[config.mk]
export PLATFORM = asap7
export DESIGN_NAME = button_events
export DESIGN_NICKNAME = d
export VERILOG_FILES = /design/src/rtl/button_events.sv
export SDC_FILE = /design/constraint.sdc
export NUM_CORES = 1
export LEC_CHECK = 0
export BUFFER_PORTS_ARGS = -buffer_cell BUFx4_ASAP7_75t_R
export CAP_MARGIN = 30
export CORE_MARGIN = 2.5
export CORE_UTILIZATION = 55
export CORNER = BC
export DETAILED_ROUTE_END_ITERATION = 12
export PLACE_DENSITY = 0.87
export SKIP_CTS_REPAIR_TIMING = 1
export SLEW_MARGIN = 25
export SYNTH_ARGS = -nofsm -noshare
export SYNTH_HDL_FRONTEND = slang
export SYNTH_SLANG_ARGS = --single-unit
[constraint.sdc]
# times in ps, capacitances in fF
create_clock -name i_clock -period 490 [get_ports i_clock]
set_clock_uncertainty 20 [all_clocks]
set_input_delay 147 -clock i_clock [delete_from_list [all_inputs] [get_ports i_clock]]
set_output_delay 147 -clock i_clock [all_outputs]
set_load 0.5 [all_outputs]
[src/rtl/button_events.sv]
// -----------------------------------------------------------------------------
// button_events
//
// Turns a debounced, already-synchronous button level into discrete events:
// a press pulse, a release pulse, a long-press pulse once the button has been
// held for HOLD_CYCLES clocks, and auto-repeat pulses every REPEAT_CYCLES
// clocks after that. A running 8-bit count of press/long-press/repeat events
// is also kept.
//
// Ports
//   i_clock         system clock, all logic on posedge
//   i_reset         synchronous active-high reset
//   i_clean         debounced button level (1 = pressed)
//   o_press         one-cycle pulse on press
//   o_release       one-cycle pulse on release
//   o_long_press    one-cycle pulse when the hold threshold is reached
//   o_repeat        one-cycle auto-repeat pulse while held
//   o_held          level, high while in the HELD state
//   o_event_count   running count of press, long_press and repeat pulses
// -----------------------------------------------------------------------------
module button_events #(
    parameter int HOLD_CYCLES   = 13_500_000,
    parameter int REPEAT_CYCLES = 2_700_000,
    parameter int CNT_WIDTH     = 24
) (
    input  logic       i_clock,
    input  logic       i_reset,
    input  logic       i_clean,
    output logic       o_press,
    output logic       o_release,
    output logic       o_long_press,
    output logic       o_repeat,
    output logic       o_held,
    output logic [7:0] o_event_count
);

    typedef enum logic [1:0] {
        ST_IDLE = 2'd0,
        ST_DOWN = 2'd1,
        ST_HELD = 2'd2
    } state_t;

    localparam logic [CNT_WIDTH-1:0] LP_HOLD_LAST   = CNT_WIDTH'(HOLD_CYCLES - 1);
    localparam logic [CNT_WIDTH-1:0] LP_REPEAT_LAST = CNT_WIDTH'(REPEAT_CYCLES - 1);

    state_t               r_state;
    logic [CNT_WIDTH-1:0] r_cnt;
    logic                 r_clean_q;
    logic                 r_press;
    logic                 r_release;
    logic                 r_long_press;
    logic                 r_repeat;
    logic                 r_held;
    logic [7:0]           r_event_count;

    state_t               w_state_nxt;
    logic [CNT_WIDTH-1:0] w_cnt_nxt;
    logic                 w_rise;
    logic                 w_press_nxt;
    logic                 w_release_nxt;
    logic                 w_long_nxt;
    logic                 w_rep_nxt;
    logic                 w_evt;

    assign w_rise = i_clean & ~r_clean_q;
    assign w_evt  = w_press_nxt | w_long_nxt | w_rep_nxt;

    // Next-state and pulse decode. A low level in DOWN/HELD is checked before
    // the terminal count so that a release on the terminal edge suppresses
    // the long-press / repeat pulse.
    always_comb begin
        w_state_nxt   = r_state;
        w_cnt_nxt     = r_cnt;
        w_press_nxt   = 1'b0;
        w_release_nxt = 1'b0;
        w_long_nxt    = 1'b0;
        w_rep_nxt     = 1'b0;
        case (r_state)
            ST_IDLE: begin
                w_cnt_nxt = '0;
                if (w_rise) begin
                    w_state_nxt = ST_DOWN;
                    w_press_nxt = 1'b1;
                end
            end
            ST_DOWN: begin
                if (!i_clean) begin
                    w_state_nxt   = ST_IDLE;
                    w_cnt_nxt     = '0;
                    w_release_nxt = 1'b1;
                end else if (r_cnt == LP_HOLD_LAST) begin
                    w_state_nxt = ST_HELD;
                    w_cnt_nxt   = '0;
                    w_long_nxt  = 1'b1;
                end else begin
                    w_cnt_nxt = r_cnt + CNT_WIDTH'(1);
                end
            end
            ST_HELD: begin
                if (!i_clean) begin
                    w_state_nxt   = ST_IDLE;
                    w_cnt_nxt     = '0;
                    w_release_nxt = 1'b1;
                end else if (r_cnt == LP_REPEAT_LAST) begin
                    w_cnt_nxt = '0;
                    w_rep_nxt = 1'b1;
                end else begin
                    w_cnt_nxt = r_cnt + CNT_WIDTH'(1);
                end
            end
            default: begin
                w_state_nxt = ST_IDLE;
                w_cnt_nxt   = '0;
            end
        endcase
    end

    // State, counter and registered outputs. During reset clean_q tracks the
    // input so a button held through reset release is not seen as a press.
    always_ff @(posedge i_clock) begin
        if (i_reset) begin
            r_state       <= ST_IDLE;
            r_cnt         <= '0;
            r_clean_q     <= i_clean;
            r_press       <= 1'b0;
            r_release     <= 1'b0;
            r_long_press  <= 1'b0;
            r_repeat      <= 1'b0;
            r_held        <= 1'b0;
            r_event_count <= 8'd0;
        end else begin
            r_state       <= w_state_nxt;
            r_cnt         <= w_cnt_nxt;
            r_clean_q     <= i_clean;
            r_press       <= w_press_nxt;
            r_release     <= w_release_nxt;
            r_long_press  <= w_long_nxt;
            r_repeat      <= w_rep_nxt;
            r_held        <= (w_state_nxt == ST_HELD);
            r_event_count <= r_event_count + 8'(w_evt);
        end
    end

    assign o_press       = r_press;
    assign o_release     = r_release;
    assign o_long_press  = r_long_press;
    assign o_repeat      = r_repeat;
    assign o_held        = r_held;
    assign o_event_count = r_event_count;

endmodule

# Word level (Yosys, flattened, before mapping)
# Index checks and enable logic that the tools add are counted.
# word_totals
reg_bits,40
# classes
bitwise_logic,5
n_addsub,2
muxes,19
n_eq_ne,5
n_reduce_logical,3
# op_table
operator,n
two-way mux 24 bit,4
case mux 24 bit (2 select lines),1
adder 24 x 1 -> 24 bit (second input constant),1
equality test 24 x 22 -> 1 bit (second input constant),1
equality test 24 bit (second input constant),1
two-way mux 1 bit,9
adder 8 x 1 -> 8 bit,1
two-way mux 2 bit,4
case mux 2 bit (3 select lines),1
equality test 2 bit (second input constant),2
OR reduction 2 bit,2
equality test 2 x 1 -> 1 bit (second input constant),1
logical NOT 2 bit,1
inverter 1 bit,2
OR 1 bit,2
AND 1 bit,1

# Depth between registers and ports, before layout
# Gate-level depths: netlist (run 1).
# logic_depth
ltp_word,7
depth_mapped,8

# Worst setup path before layout (run 1)
# Ideal clock, no wire load.
# synth_path
path_kind,flip-flop to flip-flop
from,register r_cnt[0]
to,register r_cnt[23]
path_slack_ps,168.4
path_stages_with_launch,9
arrival_ps,286.7
period_less_slack_ps,321.6
required_ps,455.1
path_cell_list,DFFHQNx1 OR5x1 OR5x1 BUFx3 OR4x1 OR5x1 OR3x1 XOR2x2 AND2x4
# synth_between
elab_chain_len,4
word_cells_on_any_way,8
cone_classes,add/sub: 1; eq/ne: 2; mux: 5
# synth_lines
element,line,text
start: declaration,47,logic [CNT_WIDTH-1:0] r_cnt;
start signal: assignment,133,r_cnt <= w_cnt_nxt;
adder 24 x 1 -> 24 bit (tied with other cells),"96, 108",
two-way mux 24 bit (on tied branches),"104, 91",
two-way mux 24 bit (on tied branches),"100, 87",
case mux 24 bit (2 select lines) (*),78,case (r_state)
# Every way passes the cells marked *; elsewhere a longest branch is shown, timed or not.
# A chain may end at the register's enable or synchronous reset.

# Worst setup path after layout (run 1)
# Ends and elaborated chain as after synthesis.

==> impl_metrics.env, run 1 <==
export IMPL_fp_dieH_um=11.7
export IMPL_place_worst_setup_slack_ps=142
export IMPL_synthDominantCellAreaShare=0.454
export IMPL_die_width_um=11.7
export IMPL_power_uw=194
export IMPL_m4_wirelength_um=33
export IMPL_slew_limit_headroom=0.425
export IMPL_worstSkewPairLatency_ps=39
export IMPL_m3_length_um=205
export IMPL_postSynthRegisterBits=39
export IMPL_rsz0062_at_grt="false"
export IMPL_ir_drop_mv=1.53
export IMPL_initial_core_util=0.577
export IMPL_ys_types=22
export IMPL_placementRows=24
export IMPL_insertedDiodeCount=0
export IMPL_timing_final_crit_period_ps=339
export IMPL_area_growth_synth_to_final_pct=12.9
export IMPL_globalRouteOverflowTotal=0
export IMPL_required_ps=503
export IMPL_most_common_library_cell_in_the_layout_ignoring_fill_and_taps="DFFHQNx1"
export IMPL_numCtsBuffers=5
export IMPL_critical_path_arrival_ps=353
export IMPL_layoutNonFillerInstCount=254
export IMPL_cp_startpoint="r_cnt[0]$_SDFF_PP0_"
export IMPL_vias_per_cell=6.43
export IMPL_fill_cells=222
export IMPL_crit_path_end="r_cnt[23]$_SDFF_PP0_"
export IMPL_cp_end_kind="register"
export IMPL_max_cap_violations=0
export IMPL_crit_fanout=9
export IMPL_footprint_of_the_multi_input_gates_um2=12.5
export IMPL_synth_cells=188
export IMPL_placed_area_um2=27.6
export IMPL_worstSetupPathType="register to register"
export IMPL_drv_slew=0
export IMPL_yosysWarningCount=1
export IMPL_ctsRootBufferMaster="BUFx2"
export IMPL_layout_cell_area_non_filler_um2=28.3
export IMPL_ant_nets=0
export IMPL_totalNegativeSetupSlack_ps=0
export IMPL_avgSynthCellArea_um2=0.133
export IMPL_min_delay_path_class="register to register"
export IMPL_report_final_hold_viol_count=0
export IMPL_clock_fmax_mhz=2950
export IMPL_grt_pass1_vias=1512
export IMPL_drtPass1Iterations=2
export IMPL_register_area_um2=11.4
export IMPL_drt_iter0_drc=65
export IMPL_synthDominantAreaCellType="DFFHQNx1"
export IMPL_wire_per_inst_um=1.58
export IMPL_worstHoldStart="o_event_count[5]$_SDFF_PP0_"
export IMPL_static_leakage_power_nw=16.7
export IMPL_number_of_buffer_cells_added_on_primary_ports=15
export IMPL_cellPowerDensity_nw_per_um2=6880
export IMPL_synth_top_cells_by_area="DFFHQNx1, AND3x1, NAND2x1"
export IMPL_grt_start_max_net_pins=25
export IMPL_r2r_worst_path_cells=7
export IMPL_cts_htree_levels=2
export IMPL_clk_pin_slew_worst_paths_ps=26
export IMPL_m2_length_um=151
export IMPL_place_hpwl_um=304
export IMPL_final_worst_path_period_share=0.692
export IMPL_cts_sinks=39
export IMPL_syn_num_nets=191
export IMPL_crit_reg2reg_launch="r_cnt[0]$_SDFF_PP0_"
export IMPL_most_common_layout_cells="DFFHQNx1, AND3x1, NAND2x1, INVx1, OR3x1"
export IMPL_die_area_um2=138
export IMPL_groute_usage_overall=0.0364
export IMPL_grt_pass1_wl_um=666
export IMPL_dp_cells=246
export IMPL_fp_coreArea_um2=43.4
export IMPL_nNetsFinal=208
export IMPL_ff2ff_setup_slack_ps=151
export IMPL_drc_errors=0
export IMPL_ioPinCount=16
export IMPL_r2r_end="r_cnt[23]$_SDFF_PP0_"
export IMPL_setup_violations=0
export IMPL_total_wire_length_um=401
export IMPL_setup_slack_ps=151
export IMPL_vias=1633
export IMPL_post_synth_instance_area_um2=25.0
export IMPL_cts_path_max_buffers=2
export IMPL_cts_tree="done"
export IMPL_top_signal_layer_used="M5"
export IMPL_type_of_element_launching_the_critical_path="register"
export IMPL_worst_slew_pin_slew_ps=184
export IMPL_status="finished, final reports clean"
export IMPL_gp_congestion=0.477
export IMPL_synth_sequential_area_ratio=0.454
export IMPL_drive_above_1_share=0.252
[report_power, final]
part	switching, mW	internal (mW)	leakage (nW)
Combinational	0.00420	0.00398	9.85
Sequential	0.00105	0.120	6.41
Clock	0.0388	0.0262	0.435
[worst max-delay path, cell delays in order, from the launching register on]
cell	delay, ps
DFFHQNx1	54
OR5x1	44
OR5x1	55
OR4x1	44
OR5x1	47
OR3x1	28
XOR2x2	27
AND2x4	13
[layout make-up]
cell class                 instances  share of cell area
multi-input combinational        125               0.441
timing repair buffer              15              0.0542
inverter                          19              0.0294
tap                               48              0.0495
sequential                        39               0.402
clock buffer                       8              0.0237
[cell usage after synthesis, drive strengths merged]
cell type / number
AOI211: 2
AND4: 2
OR2: 9
OR3: 16
XNOR2: 2
AND2: 9
NOR3: 2
OA21: 3
INV: 19
AOI21: 1
OA211: 2
NOR2: 4
OR4: 8
NAND2: 20
OR5: 6
AND3: 26
XOR2: 4
BUF: 5
DFFHQN: 39
OAI21: 9
[state kept, by name (all words and copies together) (netlist names)]
name / cells
o_repeat: 1
o_release: 1
o_event_count: 8
r_state: 2
r_clean_q: 1
r_cnt: 24
o_press: 1
o_long_press: 1
[through the flow]
stage / util / hold slack [ps]
detailed placement: 0.636 / 19.8
finish: 0.652 / 20.3
global placement: 0.636 / 18.6
floorplan: - / 17.2
CTS: 0.652 / 20.4
global route: 0.652 / 23.1
[routing by layer]
metal,vias up,GRT usage
M3,86,0.0741
M6,0,0
M7,-,0
M1,676,-
M5,0,0.0101
M2,855,0.0753
M4,16,0.0169
[kinds of logic (layout without fill, tap and decap cells)]
family,Yosys count,in the layout,share of synthesized area
and+or+nand+nor,102,102,0.377
DFF,39,39,0.454
buffers and inverters,24,42,0.0483
AOI/OAI and AO/OA,17,17,0.0821
xor gates and xnor gates,6,6,0.0384
[how the worst min path moves through the flow]
stage                                  endpoint  slack (ps)  depth (start not counted)
floorplan           o_event_count[5]$_SDFF_PP0_          17                          1
detailed placement  o_event_count[5]$_SDFF_PP0_          20                          1
CTS                 o_event_count[5]$_SDFF_PP0_          20                          1
global placement    o_event_count[5]$_SDFF_PP0_          19                          1
finish              o_event_count[5]$_SDFF_PP0_          20                          1
global route        o_event_count[5]$_SDFF_PP0_          23                          1
Note: power is estimated with default switching activity, not from simulation.
==> run 2: changes to the inputs <==
- ABC_AREA: not set -> 1
- CORE_UTILIZATION: 55 -> 54
- PLACE_DENSITY: 0.87 -> 0.88
- clock period: 490 -> 290 ps (I/O delays scaled with it)
==> impl_metrics.env, run 2 <==
export IMPL_synth_top_cells_by_area="DFFHQNx1, NOR2x1, NAND2x1"
export IMPL_fill_cells=271
export IMPL_required_ps=302
export IMPL_ir_drop_mv=2.33
export IMPL_place_worst_setup_slack_ps=20.7
export IMPL_die_width_um=12.5
export IMPL_setup_violations=0
export IMPL_drt_iter0_drc=56
export IMPL_post_synth_instance_area_um2=30.5
export IMPL_grt_pass1_vias=1777
export IMPL_worst_slew_pin_slew_ps=57.2
export IMPL_share_of_the_core_filled_with_cells_in_the_final_layout=0.628
export IMPL_cts_sinks=39
export IMPL_fp_coreArea_um2=54.3
export IMPL_grt_pass1_wl_um=757
export IMPL_min_delay_path_class="register to register"
export IMPL_worstSkewPairLatency_ps=39
export IMPL_report_final_hold_viol_count=0
export IMPL_vias_per_cell=5.66
export IMPL_slew_limit_headroom=0.821
export IMPL_worstSetupPathType="register to register"
export IMPL_type_of_element_launching_the_critical_path="register"
export IMPL_status="finished, final reports clean"
export IMPL_drive_above_1_share=0.315
export IMPL_cts_htree_levels=2
export IMPL_register_area_um2=11.4
export IMPL_setup_slack_ps=33.6
export IMPL_drtPass1Iterations=4
export IMPL_most_common_library_cell_in_the_layout_ignoring_fill_and_taps="DFFHQNx1"
export IMPL_rsz0062_at_grt="false"
export IMPL_cp_end_kind="register"
export IMPL_static_leakage_power_nw=20.5
export IMPL_cts_tree="done"
export IMPL_drc_errors=0
export IMPL_vias=1817
export IMPL_gp_congestion=0.526
export IMPL_largest_reg_flops=24
export IMPL_cts_path_max_buffers=2
export IMPL_ys_types=27
export IMPL_numCtsBuffers=5
export IMPL_area_growth_synth_to_final_pct=11.8
export IMPL_clock_fmax_mhz=3900
export IMPL_synthDominantAreaCellType="DFFHQNx1"
export IMPL_groute_usage_overall=0.0361
export IMPL_wire_per_inst_um=1.32
export IMPL_postSynthRegisterBits=39
export IMPL_fp_dieH_um=12.5
export IMPL_most_common_layout_cells="DFFHQNx1, INVx1, NOR2x1, NAND2x1, AND2x2"
export IMPL_avgSynthCellArea_um2=0.123
export IMPL_synth_top_cells_by_count="DFFHQNx1, INVx1, NOR2x1, NAND2x1, AND2x2"
export IMPL_drv_slew=0
export IMPL_final_worst_path_period_share=0.884
export IMPL_syn_num_nets=250
export IMPL_footprint_of_the_multi_input_gates_um2=16.8
export IMPL_asyncSetResetFlopFracSynth=0
export IMPL_placementRows=27
export IMPL_max_cap_violations=0
export IMPL_crit_fanout=8
export IMPL_totalNegativeSetupSlack_ps=0
export IMPL_synthDominantCellAreaShare=0.373
export IMPL_yosysWarningCount=1
export IMPL_dominantRegCellSynth="DFFHQNx1"
export IMPL_critical_path_arrival_ps=268
export IMPL_die_area_um2=157
export IMPL_total_wire_length_um=424
export IMPL_ioPinCount=16
export IMPL_nNetsFinal=270
export IMPL_ctsRootBufferMaster="BUFx2"
export IMPL_globalRouteOverflowTotal=0
export IMPL_clk_pin_slew_worst_paths_ps=25
export IMPL_place_hpwl_um=343
export IMPL_register_containing_the_most_flip_flops_in_the_final_layout="r_cnt"
export IMPL_synth_sequential_area_ratio=0.373
export IMPL_cellPowerDensity_nw_per_um2=9850
export IMPL_number_of_buffer_cells_added_on_primary_ports=15
export IMPL_post_synth_top_count_cell="DFFHQNx1"
export IMPL_ant_nets=0
export IMPL_timing_final_crit_period_ps=256
export IMPL_grt_start_max_net_pins=14
export IMPL_synth_cells=247
export IMPL_insertedDiodeCount=0
export IMPL_initial_core_util=0.561
==> run 2: routing by layer <==
metal  GRT usage  vias to the layer above  wire length (µm)
M7             0                        -                 0
M6             0                        0                 0
M5        0.0103                        0                 9
M4        0.0135                       12                34
M3        0.0705                       67               199
M2        0.0805                      938               181
M1             -                      800                 -
==> run 2: cell type report <==
cell class	instances	share of cell area
Multi-Input combinational cell	162	0.492
Sequential cell	39	0.333
Inverter	43	0.0599
Timing Repair Buffer	16	0.0475
Tap cell	54	0.0462
Clock buffer	7	0.0209
==> run 2: report_power, final <==
part	switching (mW)	leakage (nW)	internal, mW
Combinational	0.00672	13.5	0.00555
Clock	0.0650	0.533	0.0548
Sequential	0.000973	6.41	0.203
==> run 2: metrics by stage <==
step	area, µm²	power, mW	hold slack [ps]	std cells
after detailed placement	33.4	0.224	20.0	314
after global routing	34.1	0.344	22.6	321
after global placement	33.4	0.224	19.4	314
after CTS	34.1	0.338	20.8	321
final	34.1	0.336	20.9	321
after floorplan	30.5	0.221	18.0	247
==> run 2: path summary, 6_finish.rpt <==
kind	from	endpoint	slack [ps]	depth (start not counted)
min	o_event_count[2]$_SDFF_PP0_	o_event_count[2]$_SDFF_PP0_	21	1
min reg2reg	o_event_count[2]$_SDFF_PP0_	o_event_count[2]$_SDFF_PP0_	21	1
max	r_cnt[0]$_SDFF_PP0_	r_cnt[20]$_SDFF_PP0_	34	11
max reg2reg	r_cnt[0]$_SDFF_PP0_	r_cnt[20]$_SDFF_PP0_	34	11
==> run 2: cell families (layout without fill, tap and decap cells) <==
group / count (synthesis) / count (layout) / synth area share
AND/OR/NAND/NOR: 119 / 119 / 0.388
AO/OA/AOI/OAI: 37 / 37 / 0.131
XOR/XNOR: 6 / 6 / 0.0315
buffers and inverters: 46 / 66 / 0.0770
flip-flops: 39 / 39 / 0.373
==> run 2: worst max-delay path, cell delays in order, from the launching register on <==
cell	delay, ps
DFFHQNx1	50
NOR2x2	17
NAND2x2	19
INVx3	8
NAND2x2	13
NOR2x2	11
AND3x1	32
NAND2x2	22
NOR2x2	15
NAND2x2	11
AND2x2	16
AND2x4	13
==> run 3: changes to the inputs <==
- CELL_PAD_IN_SITES_DETAIL_PLACEMENT: not set -> 0
- CELL_PAD_IN_SITES_GLOBAL_PLACEMENT: not set -> 1
- CORE_UTILIZATION: 54 -> 43
==> impl_metrics.env, run 3 (same netlist as run 2, synthesis figures left out) <==
export IMPL_status="finished, final reports clean"
export IMPL_placementRows=30
export IMPL_critical_path_cell_chain="NOR2x2 -> NAND2x2 -> INVx3 -> NAND2x2 -> NOR2x2 -> AND3x1 -> NAND2x2 -> NOR2x2 -> NAND2x2 -> AND2x2 -> AND2x4"
export IMPL_groute_usage_overall=0.0310
export IMPL_clk_pin_slew_worst_paths_ps=24
export IMPL_most_common_library_cell_in_the_layout_ignoring_fill_and_taps="DFFHQNx1"
export IMPL_cts_path_max_buffers=2
export IMPL_gp_congestion=0.521
export IMPL_drtPass1Iterations=2
export IMPL_power_uw=306
export IMPL_cp_end_kind="register"
export IMPL_min_delay_path_class="register to register"
export IMPL_cts_sinks=39
export IMPL_type_of_element_launching_the_critical_path="register"
export IMPL_place_hpwl_um=347
export IMPL_report_final_hold_viol_count=0
export IMPL_fp_coreArea_um2=67.8
export IMPL_ir_drop_mv=1.77
export IMPL_cellPowerDensity_nw_per_um2=9010
export IMPL_drc_errors=0
export IMPL_footprint_of_the_multi_input_gates_um2=16.8
export IMPL_fp_dieH_um=13.4
export IMPL_register_containing_the_most_flip_flops_in_the_final_layout="r_cnt"
export IMPL_grt_start_max_net_pins=14
export IMPL_area_growth_synth_to_final_pct=11.5
export IMPL_die_width_um=13.4
export IMPL_largest_reg_flops=24
export IMPL_vias_per_cell=5.42
export IMPL_wire_per_inst_um=1.30
export IMPL_critical_path_arrival_ps=270
export IMPL_vias=1766
export IMPL_grt_pass1_vias=1667
export IMPL_setup_violations=0
export IMPL_globalRouteOverflowTotal=0
export IMPL_ctsRootBufferMaster="BUFx2"
export IMPL_insertedDiodeCount=0
export IMPL_worstSetupPathType="register to register"
export IMPL_static_leakage_power_nw=20.2
export IMPL_required_ps=301
export IMPL_totalNegativeSetupSlack_ps=0
export IMPL_ioPinCount=16
export IMPL_max_cap_violations=0
export IMPL_m3_length_um=193
export IMPL_die_area_um2=180
export IMPL_worst_slew_pin_slew_ps=58.8
export IMPL_m2_length_um=194
export IMPL_clock_fmax_mhz=3870
export IMPL_cts_tree="done"
export IMPL_slew_limit_headroom=0.816
export IMPL_critPathMostFrequentCell="NAND2x2"
export IMPL_worstSkewPairLatency_ps=39
export IMPL_crit_slowest_cell="DFFHQNx1"
export IMPL_crit_fanout=8
export IMPL_drt_iter0_drc=10
export IMPL_drv_slew=0
export IMPL_most_common_layout_cells="DFFHQNx1, INVx1, NOR2x1, NAND2x1, AND2x2"
export IMPL_critical_path_max_stage_delay_ps=50
export IMPL_cts_htree_levels=2
export IMPL_initial_core_util=0.450
export IMPL_register_area_um2=11.4
export IMPL_grt_pass1_wl_um=737
export IMPL_fill_cells=361
export IMPL_nNetsFinal=270
export IMPL_m4_wirelength_um=28
export IMPL_drive_above_1_share=0.312
export IMPL_final_worst_path_period_share=0.891
export IMPL_timing_final_crit_period_ps=258
export IMPL_numCtsBuffers=5
export IMPL_ant_nets=0
export IMPL_rsz0062_at_grt="false"
export IMPL_number_of_buffer_cells_added_on_primary_ports=15
export IMPL_total_wire_length_um=423
==> run 3: cell types whose count changed in the layout (fill, tap and decap cells not counted) <==
cell	change
BUFx4f	-1
BUFx12	-1
BUFx2	+1
==> run 3: path summary, 6_finish.rpt <==
check | startpoint | endpoint | slack [ps] | cells past startpoint
worst max-delay path | r_cnt[0]$_SDFF_PP0_ | r_cnt[20]$_SDFF_PP0_ | 32 | 11
worst min-delay path | o_event_count[2]$_SDFF_PP0_ | o_event_count[2]$_SDFF_PP0_ | 20 | 1
worst min register to register | o_event_count[2]$_SDFF_PP0_ | o_event_count[2]$_SDFF_PP0_ | 20 | 1
worst max register to register | r_cnt[0]$_SDFF_PP0_ | r_cnt[20]$_SDFF_PP0_ | 32 | 11
==> run 3: metrics by stage <==
stage / instances / worst slack, ps / hold WS [ps] / utilization / area, µm²
6_report: 326 / 31.5 / 20.3 / 0.502 / 34.0
5_1_grt: 326 / 19.7 / 22.8 / 0.502 / 34.0
4_1_cts: 326 / 31.5 / 21.3 / 0.502 / 34.0
3_5_place_dp: 320 / 21.4 / 20.6 / 0.495 / 33.6
3_3_place_gp: 320 / 22.1 / 19.4 / 0.495 / 33.6
2_1_floorplan: 247 / 48.2 / 18.0 / - / 30.5
==> run 3: area by class of cell <==
type	count	share of cell area
inverter	43	0.0600
clock buffer	6	0.0129
tap	60	0.0515
multi-input combinational	162	0.494
timing repair buffer	16	0.0476
sequential	39	0.334
==> run 3: critical path: cells and delay by family, from the launching register on <==
family                 cells  cell delay (ps)
buffers and inverters      1                8
AND/OR/NAND/NOR           10              168
flip-flops                 1               50
==> run 3: layer usage <==
metal  part of all wire  global-route usage
M2                 0.46              0.0730
M7                    0                   0
M5                0.017              0.0107
M6                    0                   0
M3                 0.46              0.0571
M4                0.066             0.00989
==> run 3: power by group <==
part / leakage (nW) / switching [mW] / internal (mW)
sequential: 6.41 / 0.000961 / 0.203
clock: 0.261 / 0.0628 / 0.0278
combinational: 13.5 / 0.00660 / 0.00554
